File: src/rtl/mult_cmd_issuer.sv
// Command FIFO plus single-in-flight issuer for a fixed-latency multiplier datapath.
// Define MULT_CMD_ISSUER_STATS_EN to add saturating issued_cnt/err_cnt outputs.
module mult_cmd_issuer #(
  parameter int unsigned DW    = 32,
  parameter int unsigned LAT   = 2,
  parameter int unsigned DEPTH = 4
) (
  input  logic            clk,
  input  logic            n_rst,
  input  logic            cmd_valid,
  output logic            cmd_ready,
  input  logic [2:0]      cmd_op,
  input  logic [1:0]      cmd_ww,
  input  logic [1:0]      cmd_ctrl,
  input  logic [DW-1:0]   cmd_a,
  input  logic [DW-1:0]   cmd_b,
  output logic [2:0]      dp_op,
  output logic [1:0]      dp_ww,
  output logic [1:0]      dp_ctrl,
  output logic [DW-1:0]   dp_A,
  output logic [DW-1:0]   dp_B,
  input  logic [2*DW-1:0] dp_Mout,
  output logic            rsp_valid,
  input  logic            rsp_ready,
  output logic [2*DW-1:0] rsp_data,
  output logic            rsp_err,
  output logic            busy
`ifdef MULT_CMD_ISSUER_STATS_EN
  ,
  output logic [15:0]     issued_cnt,
  output logic [15:0]     err_cnt
`endif
);

  localparam int unsigned AW = $clog2(DEPTH);

  typedef struct packed {
    logic [2:0]    op;
    logic [1:0]    ww;
    logic [1:0]    ctrl;
    logic [DW-1:0] a;
    logic [DW-1:0] b;
  } cmd_t;

  typedef enum logic [1:0] {IDLE, ISSUE, WAIT, HOLD} state_t;

  function automatic logic op_legal(input logic [2:0] op);
    return (op == 3'b001) || (op == 3'b010) || (op == 3'b100);
  endfunction

  cmd_t          mem_q [DEPTH];
  cmd_t          cmd_in, head;
  logic [AW-1:0] wptr_q, wptr_d, rptr_q, rptr_d;
  logic [AW:0]   count_q, count_d;
  logic          empty, full, push, pop;

  state_t        state_q;
  logic [2:0]    wait_q;
  logic [2:0]    op_q;
  logic [2:0]    dp_op_q;
  logic [1:0]    dp_ww_q, dp_ctrl_q;
  logic [DW-1:0] dp_a_q, dp_b_q;
  logic          rsp_valid_q, rsp_err_q;
  logic [2*DW-1:0] rsp_data_q;

  assign cmd_in = {cmd_op, cmd_ww, cmd_ctrl, cmd_a, cmd_b};
  assign head   = mem_q[rptr_q];
  assign empty  = (count_q == '0);
  assign full   = (count_q == (AW+1)'(DEPTH));
  assign push   = cmd_valid && !full;
  // The FIFO head is consumed when leaving IDLE or on the response handshake in HOLD.
  assign pop    = !empty && ((state_q == IDLE) || ((state_q == HOLD) && rsp_ready));

  always_comb begin
    wptr_d  = push ? wptr_q + AW'(1) : wptr_q;
    rptr_d  = pop  ? rptr_q + AW'(1) : rptr_q;
    count_d = count_q;
    if (push && !pop)      count_d = count_q + 1'b1;
    else if (pop && !push) count_d = count_q - 1'b1;
  end

  always_ff @(posedge clk) begin
    if (push) mem_q[wptr_q] <= cmd_in;
  end

  always_ff @(posedge clk) begin
    if (n_rst) begin
      wptr_q  <= '0;
      rptr_q  <= '0;
      count_q <= '0;
    end else begin
      wptr_q  <= wptr_d;
      rptr_q  <= rptr_d;
      count_q <= count_d;
    end
  end

  always_ff @(posedge clk) begin
    if (n_rst) begin
      state_q     <= IDLE;
      wait_q      <= '0;
      op_q        <= '0;
      dp_op_q     <= '0;
      dp_ww_q     <= '0;
      dp_ctrl_q   <= '0;
      dp_a_q      <= '0;
      dp_b_q      <= '0;
      rsp_valid_q <= 1'b0;
      rsp_err_q   <= 1'b0;
      rsp_data_q  <= '0;
    end else begin
      unique case (state_q)
        IDLE: begin
          if (pop) begin
            state_q   <= ISSUE;
            op_q      <= head.op;
            dp_op_q   <= op_legal(head.op) ? head.op : 3'b000;
            dp_ww_q   <= head.ww;
            dp_ctrl_q <= head.ctrl;
            dp_a_q    <= head.a;
            dp_b_q    <= head.b;
          end
        end
        ISSUE: begin
          if (op_legal(op_q)) begin
            state_q <= WAIT;
            wait_q  <= 3'(LAT - 1);
          end else begin
            state_q     <= HOLD;
            rsp_valid_q <= 1'b1;
            rsp_err_q   <= 1'b1;
            rsp_data_q  <= '0;
          end
        end
        WAIT: begin
          if (wait_q == '0) begin
            state_q     <= HOLD;
            dp_op_q     <= 3'b000;
            rsp_valid_q <= 1'b1;
            rsp_err_q   <= 1'b0;
            rsp_data_q  <= dp_Mout;
          end else begin
            wait_q <= wait_q - 3'd1;
          end
        end
        HOLD: begin
          if (rsp_ready) begin
            rsp_valid_q <= 1'b0;
            if (pop) begin
              state_q   <= ISSUE;
              op_q      <= head.op;
              dp_op_q   <= op_legal(head.op) ? head.op : 3'b000;
              dp_ww_q   <= head.ww;
              dp_ctrl_q <= head.ctrl;
              dp_a_q    <= head.a;
              dp_b_q    <= head.b;
            end else begin
              state_q <= IDLE;
            end
          end
        end
      endcase
    end
  end

  assign cmd_ready = !full;
  assign busy      = !empty || (state_q != IDLE);
  assign dp_op     = dp_op_q;
  assign dp_ww     = dp_ww_q;
  assign dp_ctrl   = dp_ctrl_q;
  assign dp_A      = dp_a_q;
  assign dp_B      = dp_b_q;
  assign rsp_valid = rsp_valid_q;
  assign rsp_err   = rsp_err_q;
  assign rsp_data  = rsp_data_q;

`ifdef MULT_CMD_ISSUER_STATS_EN
  logic [15:0] issued_cnt_q, err_cnt_q;

  always_ff @(posedge clk) begin
    if (n_rst) begin
      issued_cnt_q <= '0;
      err_cnt_q    <= '0;
    end else if (state_q == ISSUE) begin
      if (op_legal(op_q)) begin
        if (issued_cnt_q != '1) issued_cnt_q <= issued_cnt_q + 16'd1;
      end else begin
        if (err_cnt_q != '1) err_cnt_q <= err_cnt_q + 16'd1;
      end
    end
  end

  assign issued_cnt = issued_cnt_q;
  assign err_cnt    = err_cnt_q;
`endif

endmodule

File: config.mk
export PLATFORM = asap7
export DESIGN_NAME = mult_cmd_issuer
export DESIGN_NICKNAME = d
export VERILOG_FILES = /design/src/rtl/mult_cmd_issuer.sv
export SDC_FILE = /design/constraint.sdc
export NUM_CORES = 1
export LEC_CHECK = 0
export ABC_AREA = 0
export BUFFER_PORTS_ARGS = -buffer_cell BUFx3_ASAP7_75t_R
export CAP_MARGIN = 10
export CELL_PAD_IN_SITES_DETAIL_PLACEMENT = 1
export CELL_PAD_IN_SITES_GLOBAL_PLACEMENT = 1
export CORE_ASPECT_RATIO = 1.5
export CORE_MARGIN = 1
export CORE_UTILIZATION = 49
export CORNER = WC
export CTS_CLUSTER_DIAMETER = 30
export DETAILED_ROUTE_END_ITERATION = 8
export GPL_TIMING_DRIVEN = 0
export HOLD_SLACK_MARGIN = 2.0
export PLACE_DENSITY_LB_ADDON = 0.1
export REMOVE_ABC_BUFFERS = 1
export SETUP_SLACK_MARGIN = 40.0
export SYNTH_ARGS = -nofsm -noshare
export SYNTH_HDL_FRONTEND = slang
export SYNTH_SLANG_ARGS = --single-unit
File: constraint.sdc
# times in ps, capacitances in fF
create_clock -name clk -period 780 [get_ports clk]
set_input_delay 117 -clock clk [delete_from_list [all_inputs] [get_ports clk]]
set_output_delay 117 -clock clk [all_outputs]
set_load 1 [all_outputs]
; ---- Word-level counts from Yosys, hierarchy flattened
; Memories as Yosys holds them, arrays and structs flattened. A register that Yosys moved wholly into a read port is not among the register bits.
; Index checks and enable logic that the tools add are counted.
; W data, S select, Z words.
[word_totals]
ff_bits = 152
mem_count = 1
ramBits = 284
output_inout_bits = 139
input_bits = 139
wordCells = 110
[memory_table]
columns = memory, depth, word_bits, read_ports, rd_clocked_by_memory_dff, wr, line_no
row1 = mem_q, 4, 71, 1, 1, 1, 51  ; cmd_t mem_q [DEPTH];
[op_classes]
reduce_logical = 30
n_eq_ne = 16
n_addsub = 5
n_mux = 44
[ops]
columns = cell, n
row1 = $mux W32, 4
row2 = $mux W64, 2
row3 = $pmux W32 S2, 2
row4 = $pmux W64 S2, 1
row5 = $mux W3, 10
row6 = $mux W2, 9
row7 = $ne A2 B2 Y1 const B, 6
row8 = $pmux W3 S2, 2
row9 = $reduce_and A3 Y1, 4
row10 = $eq A3 B3 Y1 const B, 3
row11 = $pmux W3 S3, 1
row12 = $mux W1, 8
row13 = $pmux W2 S2, 2
row14 = $pmux W2 S4, 1
row15 = $reduce_bool A2 Y1, 4
row16 = $eq A3 B1 Y1 const B, 2
row17 = $eq A3 B2 Y1 const B, 2
row18 = $logic_not A3 Y1, 2
row19 = $logic_or A1 B1 Y1, 6
row20 = $reduce_bool A3 Y1, 2
row21 = $sub A3 B1 Y3 const B, 2
row22 = $logic_and A1 B1 Y1, 5
row23 = $add A2 B1 Y2 const B, 2
row24 = $eq A2 B2 Y1 const B, 2
row25 = 8 further kinds, 11

; ---- Longest topological paths before layout
; Gate-level depths: netlist of run 1.
[depth]
ltp_word = 7
depth_mapped = 9

; ---- Worst setup path before layout of run 1
; Ideal clock, no wire load.
[synth_timing]
kind = reg2reg
startpoint = reg count_q[0]
endpoint = mem mem_q[0][50] in the netlist's numbering
path_stages_with_launch = 9
t_arrival_ps = 401.2
period_less_slack_ps = 430.1
setup_ps = 28.9
path_slack_ps = 349.9
path_cell_list = DFFHQNx1 NAND2x1 OA21x2 BUFx3 AND3x1 BUFx3 BUFx4f BUFx2 AO21x1
[synth_between]
elab_chain_cells = 5
[synth_rtl]
columns = item, line_no
row1 = start: declaration, 54  ; logic [AW:0] count_q, count_d;
row2 = start signal: assignment, 94  ; count_q <= count_d;
row3 = $eq A3 B3 Y1, 69  ; assign full = (count_q == (AW+1)'(DEPTH));
row4 = $logic_not A1 Y1, 70  ; assign push = cmd_valid && !full;
row5 = $logic_and A1 B1 Y1, 70
row6 = $mux W1, 83  ; if (push) mem_q[wptr_q] <= cmd_in;
row7 = $mux W1 (not written as such), 83
row8 = end: declaration, 51
; Every way passes these cells.

; ---- Worst setup path after layout of run 1
[layout_timing]
startpoint = reg count_q[0]
endpoint = mem mem_q[0][18] in the netlist's numbering
; The elaborated chain is that of the path after synthesis.

==> results of run 1 <==
==> registers in the layout (all words and copies together), names as in the netlist, 3 cells and up, named ones only <==
| register | flops |
|---|---|
| count_q | 3 |
| wait_q | 3 |
| rsp_data | 64 |
| dp_A | 32 |
| mem_q | 284 |
| dp_op | 3 |
| dp_B | 32 |
| op_q | 3 |
==> power groups by stage <==
stage               Clock [W]  Combinational, W  Sequential (W)
global route         0.000387          0.000849        0.000990
finish               0.000367          0.000801        0.000978
floorplan                   0          0.000627         0.00100
global placement            0          0.000837         0.00102
detailed placement          0          0.000800        0.000997
CTS                  0.000372          0.000805        0.000980
==> how the worst max path moves through the flow <==
stage / depth (start not counted) / endpoint / slack (ps)
floorplan: 5 / dp_op[2]$_SDFFE_PP0P_ / -1133
global placement: 5 / dp_op[2]$_SDFFE_PP0P_ / -1526
detailed placement: 13 / mem_q[0][18]$_DFFE_PP_ / 130
CTS: 13 / mem_q[0][18]$_DFFE_PP_ / 114
global route: 13 / mem_q[0][18]$_DFFE_PP_ / 84
finish: 13 / mem_q[0][18]$_DFFE_PP_ / 115
==> worst reg2reg max path: cells and delay by family, from the launching register on <==
family	cells	stage delay, ps
buffers and inverters	8	299
AO/OA/AOI/OAI	2	95
AND/OR/NAND/NOR	3	149
flip-flops	1	108
==> cell families (layout without fill, tap and decap cells) <==
logic type	Yosys count	in the layout	synth area share (%)
AO/OA/AOI/OAI	587	587	21.89
buffers and inverters	592	717	13.61
XOR/XNOR	5	5	0.2975
flip-flops	438	438	46.54
AND/OR/NAND/NOR	550	550	17.67
==> cell usage in the layout, fill, tap and decap left out, drive strengths merged <==
cell,count
AO21,292
NAND2,152
AO32,68
NOR2,290
DFFHQN,438
NOR3,1
INV,298
OAI21,3
AND4,3
OR2,5
OR4,4
AND2,8
AO221,1
XNOR2,3
OA211,212
AOI221,1
OR3,75
AOI21,4
BUF,419
AOI211,1
XOR2,2
OA21,5
AND3,12
==> metal layers <==
| metal | wire [microns] | GRT usage (%) | share of wire, % | vias to the layer above |
|---|---|---|---|---|
| M1 | - | - | - | 7198 |
| M2 | 2308 | 23.27 | 40 | 9912 |
| M3 | 2821 | 21.86 | 49 | 624 |
| M4 | 438 | 2.669 | 7.6 | 104 |
| M5 | 169 | 2.258 | 2.9 | 4 |
| M6 | 0 | 0 | 0 | 0 |
| M7 | 0 | 0 | 0 | - |
==> final cells by class <==
| type | count | area [sq um] | area share, % |
|---|---|---|---|
| multi-input combinational | 1142 | 109.4 | 35.39 |
| tap | 214 | 6.240 | 2.019 |
| inverter | 295 | 12.99 | 4.204 |
| clock buffer | 37 | 9.302 | 3.010 |
| sequential | 438 | 127.8 | 41.35 |
| timing repair buffer | 382 | 43.13 | 13.96 |
| clock inverter | 3 | 0.2187 | 0.07077 |
==> through the flow <==
stage               hold WS, ps  util, %  cells
floorplan                 87.25        -   1875
global placement          90.96    50.36   2366
detailed placement        91.40    53.68   2469
CTS                       6.393    55.39   2509
global route              4.762    55.49   2511
finish                    13.93    55.49   2511
==> results.py, run 1 <==
metrics = {
    "clocking": {
        "cts_setup_buffers": 0,
        "cts-root-buf": "BUFx8",
        "hold_buffers": 0,
        "cts_buffers": 23,
        "ctsResizeCount": 0,
        "cts_tree": "built",
        "htreeDepth": 1,
        "path_clk_slew_ps": 25,
        "clockBufferDepth": 3,
        "clk_latency_ps": 134,
        "clock_sinks": 438,
    },
    "timing": {
        "period_minus_slack_ps": 665.3,
        "setup_viol_count_final": 0,
        "fmax_mhz": 1503,
        "finalCritPeriodShare_pct": 85.30,
        "hold_viol_final": 0,
        "slew_headroom_pct": 51.22,
        "tightest_slew_ps": 156.1,
        "rsz0062_at_grt": "false",
        "tns_ps": 0,
        "setup_ws_ps": 114.7,
        "skew_ps": 14.69,
        "report.final.slew_viol_count": 0,
    },
    "run_status": {
        "status": "finished, final reports clean",
    },
    "placement": {
        "hpwl_microns": 4182,
        "place_ws_ps": 130.1,
        "globalplace.congestion": 0.5339,
        "placed_area_sq_um": 299.0,
        "port-buffer-count": 277,
    },
    "worst_setup_path": {
        "critical-path-slowest-cell": "DFFHQNx1",
        "path_class": "reg2reg",
        "cp-start-kind": "register",
        "crit_chain": "NAND2x1, OA21x2, AND3x1, BUFx6f, BUFx6f, BUFx6f, BUFx6f, BUFx6f, BUFx6f, BUFx6f, BUFx6f, NOR2x1, AO21x1",
        "rr_endpoint": "mem_q[0][18]$_DFFE_PP_",
        "crit_fanout": 10,
        "path_delay_family": "buffers and inverters",
        "r2r_start": "count_q[0]$_SDFFE_PP0P_",
        "cp_common_cell": "BUFx6f",
        "max_stage_delay_ps": 108,
        "crit_path_end_kind": "register",
        "required_ps": 899,
        "crit_buf_inv": 8,
        "setup.worst_path.start": "count_q[0]$_SDFFE_PP0P_",
        "ff2ff_setup_slack_ps": 115,
        "crit_arrival_ps": 785,
        "reg2reg_depth": 13,
    },
    "synthesis": {
        "syn_avg_cell_area_sq_um": 0.1264,
        "netlist_top_cells_count": "438 x DFFHQNx1, 295 x INVx1, 291 x AO21x1, 289 x NOR2x1, 212 x OA211x2",
        "netlist_area_sq_um": 274.4,
        "yosysMostFrequentCell": "DFFHQNx1",
        "ys_async_sr_fraction_pct": 0,
        "synth_cells": 2172,
        "ys_seq_elements": 438,
        "seq_area_frac_synth_pct": 46.54,
        "ys_warn_count": 1,
        "synth_top_area_share_pct": 46.54,
        "yosys.cell_types.count": 33,
        "synth_area_leaders": "DFFHQNx1 47%, AO21x1 9.3%, NOR2x1 9.2%, OA211x2 9.0%, NAND2x1 4.8%",
        "synth_ff_type": "DFFHQNx1",
        "synth_largest_area_cell": "DFFHQNx1",
    },
    "floorplan": {
        "die_w_microns": 21.32,
        "die_h_microns": 30.99,
        "num_rows": 107,
        "die_area_sq_um": 660.7,
        "design.core.area_sq_um": 556.9,
        "initial_core_util_pct": 49.28,
        "io_pins": 278,
    },
    "grt": {
        "grt_pass1_vias": 17569,
        "grt_start_max_net_pins": 65,
        "grt_overflow": 0,
        "track_usage_pct": 10.31,
        "grt_pass1_wl_microns": 9011,
    },
    "pwr": {
        "clkPwrFrac_pct": 17.1,
        "peakVddDrop_mv": 2.365,
        "p_leak_nw": 4088,
        "power_density_nw_per_um2": 6944,
        "switching_share_pct": 29.30,
        "pwr-share-comb_pct": 37.3,
        "seqPwrFrac_pct": 45.6,
        "p_switching_w": 0.0006288,
        "total_power_w": 0.002146,
        "p_int_w": 0.001513,
    },
    "drt": {
        "wl_microns": 5738,
        "num_vias": 17842,
        "wl_per_cell_microns": 2.285,
        "viasPerCell": 7.106,
        "drt_first_pass_iters": 4,
        "ant_nets": 0,
        "drt_iter0_markers": 274,
        "drc_errors": 0,
    },
    "worst_hold_path": {
        "holdCritPathClass": "in2reg",
        "hold_end": "rsp_err$_SDFFE_PP0P_",
        "hp-start": "n_rst",
        "min_delay_path_depth": 2,
    },
    "job": {
        "maxCapViolations": 0,
    },
    "finish": {
        "area.growth.synth_to_final_pct": 12.61,
        "antenna_cells": 0,
        "drive_above_1_share_pct": 28.95,
        "final_area_sq_um": 309.0,
        "fill_cells": 3773,
        "finalNetCount": 2421,
    },
}
(Power assumes the default switching activity.)
==> run 2: changes to the inputs <==
--- a/config.mk
+++ b/config.mk
@@ -18,7 +18,7 @@
 export DETAILED_ROUTE_END_ITERATION = 8
 export GPL_TIMING_DRIVEN = 0
 export HOLD_SLACK_MARGIN = 2.0
-export PLACE_DENSITY_LB_ADDON = 0.1
+export PLACE_DENSITY = 0.84
 export REMOVE_ABC_BUFFERS = 1
 export SETUP_SLACK_MARGIN = 40.0
 export SYNTH_ARGS = -nofsm -noshare
==> results.py, run 2 (same netlist as run 1, synthesis figures left out) <==
metrics = {
    "worst_setup_path": {
        "max_stage_delay_ps": 108,
        "crit_chain": "NAND2x1, OA21x2, AND3x2, BUFx6f, BUFx6f, BUFx6f, BUFx6f, BUFx6f, BUFx6f, BUFx6f, BUFx6f, BUFx6f, NOR2x1, AO21x1",
        "crit_path_end_kind": "register",
        "reg2reg_depth": 14,
        "crit_arrival_ps": 821,
        "crit_fanout": 10,
        "cp-start-kind": "register",
        "critical-path-slowest-cell": "DFFHQNx1",
        "required_ps": 900,
        "cp_common_cell": "BUFx6f",
        "path_class": "reg2reg",
    },
    "timing": {
        "finalCritPeriodShare_pct": 89.90,
        "setup_viol_count_final": 0,
        "hold_viol_final": 0,
        "tightest_slew_ps": 291.0,
        "setup_ws_ps": 78.79,
        "fmax_mhz": 1426,
        "report.final.slew_viol_count": 0,
        "slew_headroom_pct": 9.052,
        "skew_ps": 13.77,
        "period_minus_slack_ps": 701.2,
        "rsz0062_at_grt": "false",
        "hold-worst-slack_ps": 14.71,
    },
    "run_status": {
        "status": "finished, final reports clean",
    },
    "clocking": {
        "clockBufferDepth": 3,
        "cts_tree": "built",
        "htreeDepth": 1,
        "clock_sinks": 438,
        "cts-root-buf": "BUFx8",
        "path_clk_slew_ps": 28,
        "clk_latency_ps": 134,
        "cts_buffers": 23,
    },
    "finish": {
        "final_area_sq_um": 308.6,
        "regMostFlops": "mem_q",
        "largest_reg_flops": 284,
        "area.growth.synth_to_final_pct": 12.44,
        "finalNetCount": 2417,
        "final_common_cell": "DFFHQNx1",
        "drive_above_1_share_pct": 28.90,
        "antenna_cells": 0,
        "final_cell_mix": "436 x DFFHQNx1, 293 x INVx1, 291 x AO21x1",
    },
    "floorplan": {
        "design.core.area_sq_um": 556.9,
        "io_pins": 278,
        "die_area_sq_um": 660.7,
        "initial_core_util_pct": 49.28,
        "num_rows": 107,
        "die_h_microns": 30.99,
        "die_w_microns": 21.32,
    },
    "grt": {
        "grt_pass1_wl_microns": 8982,
        "grt_start_max_net_pins": 65,
        "track_usage_pct": 10.23,
        "grt_overflow": 0,
        "grt_pass1_vias": 17651,
    },
    "drt": {
        "ant_nets": 0,
        "viasPerCell": 7.138,
        "wl_microns": 5731,
        "num_vias": 17902,
        "wl_per_cell_microns": 2.285,
        "drt_first_pass_iters": 4,
        "drc_errors": 0,
        "drt_iter0_markers": 478,
    },
    "pwr": {
        "total_power_w": 0.002155,
        "power_density_nw_per_um2": 6985,
        "p_leak_nw": 4074,
        "peakVddDrop_mv": 2.082,
    },
    "placement": {
        "place_ws_ps": 75.35,
        "placed_area_sq_um": 298.6,
        "port-buffer-count": 277,
        "globalplace.congestion": 0.5356,
        "hpwl_microns": 4212,
    },
    "worst_hold_path": {
        "min_delay_path_depth": 2,
        "holdCritPathClass": "in2reg",
    },
    "job": {
        "maxCapViolations": 0,
    },
}
## run 2: cell count changes in the layout (fill, tap and decap cells not counted), moves of 2 or more
cell	before	now
BUFx10	6	8
BUFx2	6	1
BUFx16f	31	33
BUFx12	3	1
BUFx12f	11	7
INVx3	3	6
## run 2: power breakdown
group	switching [W]	leakage, nW	internal (W)
clock network	0.000174	211	0.000203
registers	0.000119	1290	0.000858
logic	0.000342	2570	0.000456
## run 2: critical path, delay by kind of cell (launching register included)
family                 cells  cell delay (ps)
AOI/OAI and AO/OA          2               96
buffers and inverters      9              328
DFF                        1              108
and+or+nand+nor            3              137
## run 2: path summary, 6_finish.rpt
check	from	endpoint	slack, ps
worst min-delay path	dp_Mout[57]	rsp_data[57]$_SDFFE_PP0P_	15
worst max-delay path	count_q[0]$_SDFFE_PP0P_	mem_q[2][37]$_DFFE_PP_	79
worst min register to register	rsp_valid$_SDFFE_PP0P_	rsp_valid$_SDFFE_PP0P_	92
worst max register to register	count_q[0]$_SDFFE_PP0P_	mem_q[2][37]$_DFFE_PP_	79
## run 2: area by class of cell
class,instances,area [sq um]
inverters,295,12.98
multi-input cells,1142,109.4
repair buffers,378,42.25
flip-flops and latches,438,127.8
well taps,214,6.240
clock buffers,35,9.462
clock inverters,6,0.4811
fillers,3738,248.4
## run 2: per-stage QoR
step           setup TNS, ps  cells  utilization [%]
6_report                   0   2508            55.41
5_1_grt                    0   2508            55.41
4_1_cts                    0   2508            55.40
3_5_place_dp               0   2467            53.62
3_3_place_gp         -312181   2366            50.36
2_1_floorplan        -179669   1875                -
## run 2: timing repair
item | in CTS | in global routing
hold buffers | 0 | 0
gates resized for setup | 0 | 1
setup buffers | 0 | 0
setup endpoints to repair | 0 | 3
## run 2: per-layer routing
layer	global-route usage, %	part of all wire, %	routed length [microns]	vias up
M2	22.29	38	2184	9856
M4	2.593	8.1	465	126
M7	0	0	0	-
M3	22.50	51	2925	728
M6	0	0	0	0
M5	2.083	2.7	156	2
M1	-	-	-	7190
==> run 3: changes to the inputs <==
--- a/config.mk
+++ b/config.mk
@@ -19,6 +19,7 @@
 export GPL_TIMING_DRIVEN = 0
 export HOLD_SLACK_MARGIN = 2.0
 export PLACE_DENSITY = 0.84
+export RECOVER_POWER = 50
 export REMOVE_ABC_BUFFERS = 1
 export SETUP_SLACK_MARGIN = 40.0
 export SYNTH_ARGS = -nofsm -noshare
==> results.py, run 3 (same netlist as run 1, synthesis figures left out) <==
metrics = {
    "run_status": {
        "status": "finished, final reports clean",
    },
    "timing": {
        "slew_headroom_pct": 8.427,
        "fmax_mhz": 1392,
        "report.final.slew_viol_count": 0,
        "skew_ps": 13.82,
        "period_minus_slack_ps": 718.6,
        "tightest_slew_ps": 293.0,
        "finalCritPeriodShare_pct": 92.13,
        "hold_viol_final": 0,
        "rsz0062_at_grt": "false",
        "setup_viol_count_final": 0,
        "hold-worst-slack_ps": 15.01,
    },
    "pwr": {
        "peakVddDrop_mv": 2.080,
        "power_density_nw_per_um2": 6980,
        "p_leak_nw": 3827,
        "total_power_w": 0.002120,
    },
    "finish": {
        "final_cells": 2508,
        "final_core_util_pct": 54.54,
        "area.growth.synth_to_final_pct": 10.67,
        "finalNetCount": 2417,
        "drive_above_1_share_pct": 28.68,
        "largest_reg_flops": 284,
        "final_area_sq_um": 303.7,
        "final_common_cell": "DFFHQNx1",
        "antenna_cells": 0,
        "final_cell_mix": "437 x DFFHQNx1, 293 x INVx1, 292 x AO21x1",
        "regMostFlops": "mem_q",
    },
    "drt": {
        "routedLengthm2_microns": 2217,
        "num_vias": 17894,
        "wl_microns": 5736,
        "wl_m3_microns": 2928,
        "dr_wl_m4_microns": 435,
        "wl_per_cell_microns": 2.287,
        "viasPerCell": 7.135,
        "ant_nets": 0,
        "drc_errors": 0,
        "drt_iter0_markers": 459,
        "drt_first_pass_iters": 4,
    },
    "clocking": {
        "path_clk_slew_ps": 27,
        "clk_latency_ps": 134,
        "clock_sinks": 438,
        "cts_buffers": 23,
        "clockBufferDepth": 3,
        "hold_buffers": 0,
        "cts_tree": "built",
        "cts-root-buf": "BUFx8",
        "htreeDepth": 1,
    },
    "placement": {
        "hpwl_microns": 4212,
        "globalplace.congestion": 0.5356,
        "dp.cells": 2467,
        "placed_area_sq_um": 298.6,
        "port-buffer-count": 277,
    },
    "floorplan": {
        "die_h_microns": 30.99,
        "io_pins": 278,
        "num_rows": 107,
        "design.core.area_sq_um": 556.9,
        "die_area_sq_um": 660.7,
        "die_w_microns": 21.32,
        "initial_core_util_pct": 49.28,
    },
    "worst_setup_path": {
        "crit_chain": "NAND2x1, OA21x2, AND3x1, BUFx2, BUFx2, BUFx6f, BUFx6f, BUFx6f, BUFx6f, BUFx6f, NOR2x1, AO21x1",
        "reg2reg_depth": 12,
        "required_ps": 899,
        "cp-start-kind": "register",
        "path_class": "reg2reg",
        "critical-path-slowest-cell": "DFFHQNx1",
        "crit_path_end_kind": "register",
        "cp_num_cells": 12,
        "cp_common_cell": "BUFx6f",
        "crit_fanout": 10,
        "crit_arrival_ps": 837,
        "crit_buf_inv": 7,
        "path_delay_family": "buffers and inverters",
        "max_stage_delay_ps": 108,
    },
    "worst_hold_path": {
        "holdCritPathClass": "in2reg",
        "min_delay_path_depth": 2,
    },
    "grt": {
        "grt_overflow": 0,
        "grt_pass1_wl_microns": 8982,
        "grt_start_max_net_pins": 65,
        "grt_pass1_vias": 17651,
        "track_usage_pct": 10.23,
    },
    "job": {
        "maxCapViolations": 0,
    },
}
==> run 3: final timing paths <==
path	startpoint	endpoint	slack, ps
setup / recovery	count_q[0]$_SDFFE_PP0P_	mem_q[0][14]$_DFFE_PP_	61
hold / removal	dp_Mout[8]	rsp_data[8]$_SDFFE_PP0P_	15
setup reg to reg	count_q[0]$_SDFFE_PP0P_	mem_q[0][14]$_DFFE_PP_	61
hold reg to reg	rsp_valid$_SDFFE_PP0P_	rsp_valid$_SDFFE_PP0P_	92
==> run 3: worst register-to-register path, stage by stage (launching register included) <==
cell,delay (ps)
DFFHQNx1,108
NAND2x1,47
OA21x2,60
AND3x1,91
BUFx2,75
BUFx2,71
BUFx6f,49
BUFx6f,36
BUFx6f,36
BUFx6f,37
BUFx6f,39
NOR2x1,19
AO21x1,35
==> run 3: layout make-up <==
class	count	area [sq um]
inverters	295	12.98
fillers	3815	253.2
clock buffers	35	9.462
flip-flops and latches	438	127.8
well taps	214	6.240
multi-input cells	1142	109.2
repair buffers	378	37.57
clock inverters	6	0.4811
==> run 3: per-layer routing <==
| metal | vias to the layer above | track usage, % |
|---|---|---|
| M5 | 2 | 2.083 |
| M1 | 7190 | - |
| M6 | 0 | 0 |
| M7 | - | 0 |
| M3 | 685 | 22.50 |
| M2 | 9892 | 22.29 |
| M4 | 125 | 2.593 |
==> run 3: timing repair <==
| item | 4_1_cts | 5_1_grt |
|---|---|---|
| endpoints found under the setup margin | 0 | 3 |
| setup buffers | 0 | 0 |
| resized for setup | 0 | 1 |
==> run 3: metrics by stage <==
stage | TNS, ps | worst slack (ps)
after global routing | 0 | 36.72
after CTS | 0 | 62.65
after floorplan | -179669 | -1133
final | 0 | 61.36
after global placement | -312181 | -1486
after detailed placement | 0 | 75.35
==> run 3: power by group <==
group / total [W] / switching, W / leakage, nW / internal [W]
Clock: 0.000377 / 0.000174 / 211 / 0.000203
Sequential: 0.000977 / 0.000118 / 1290 / 0.000858
Combinational: 0.000766 / 0.000338 / 2330 / 0.000425
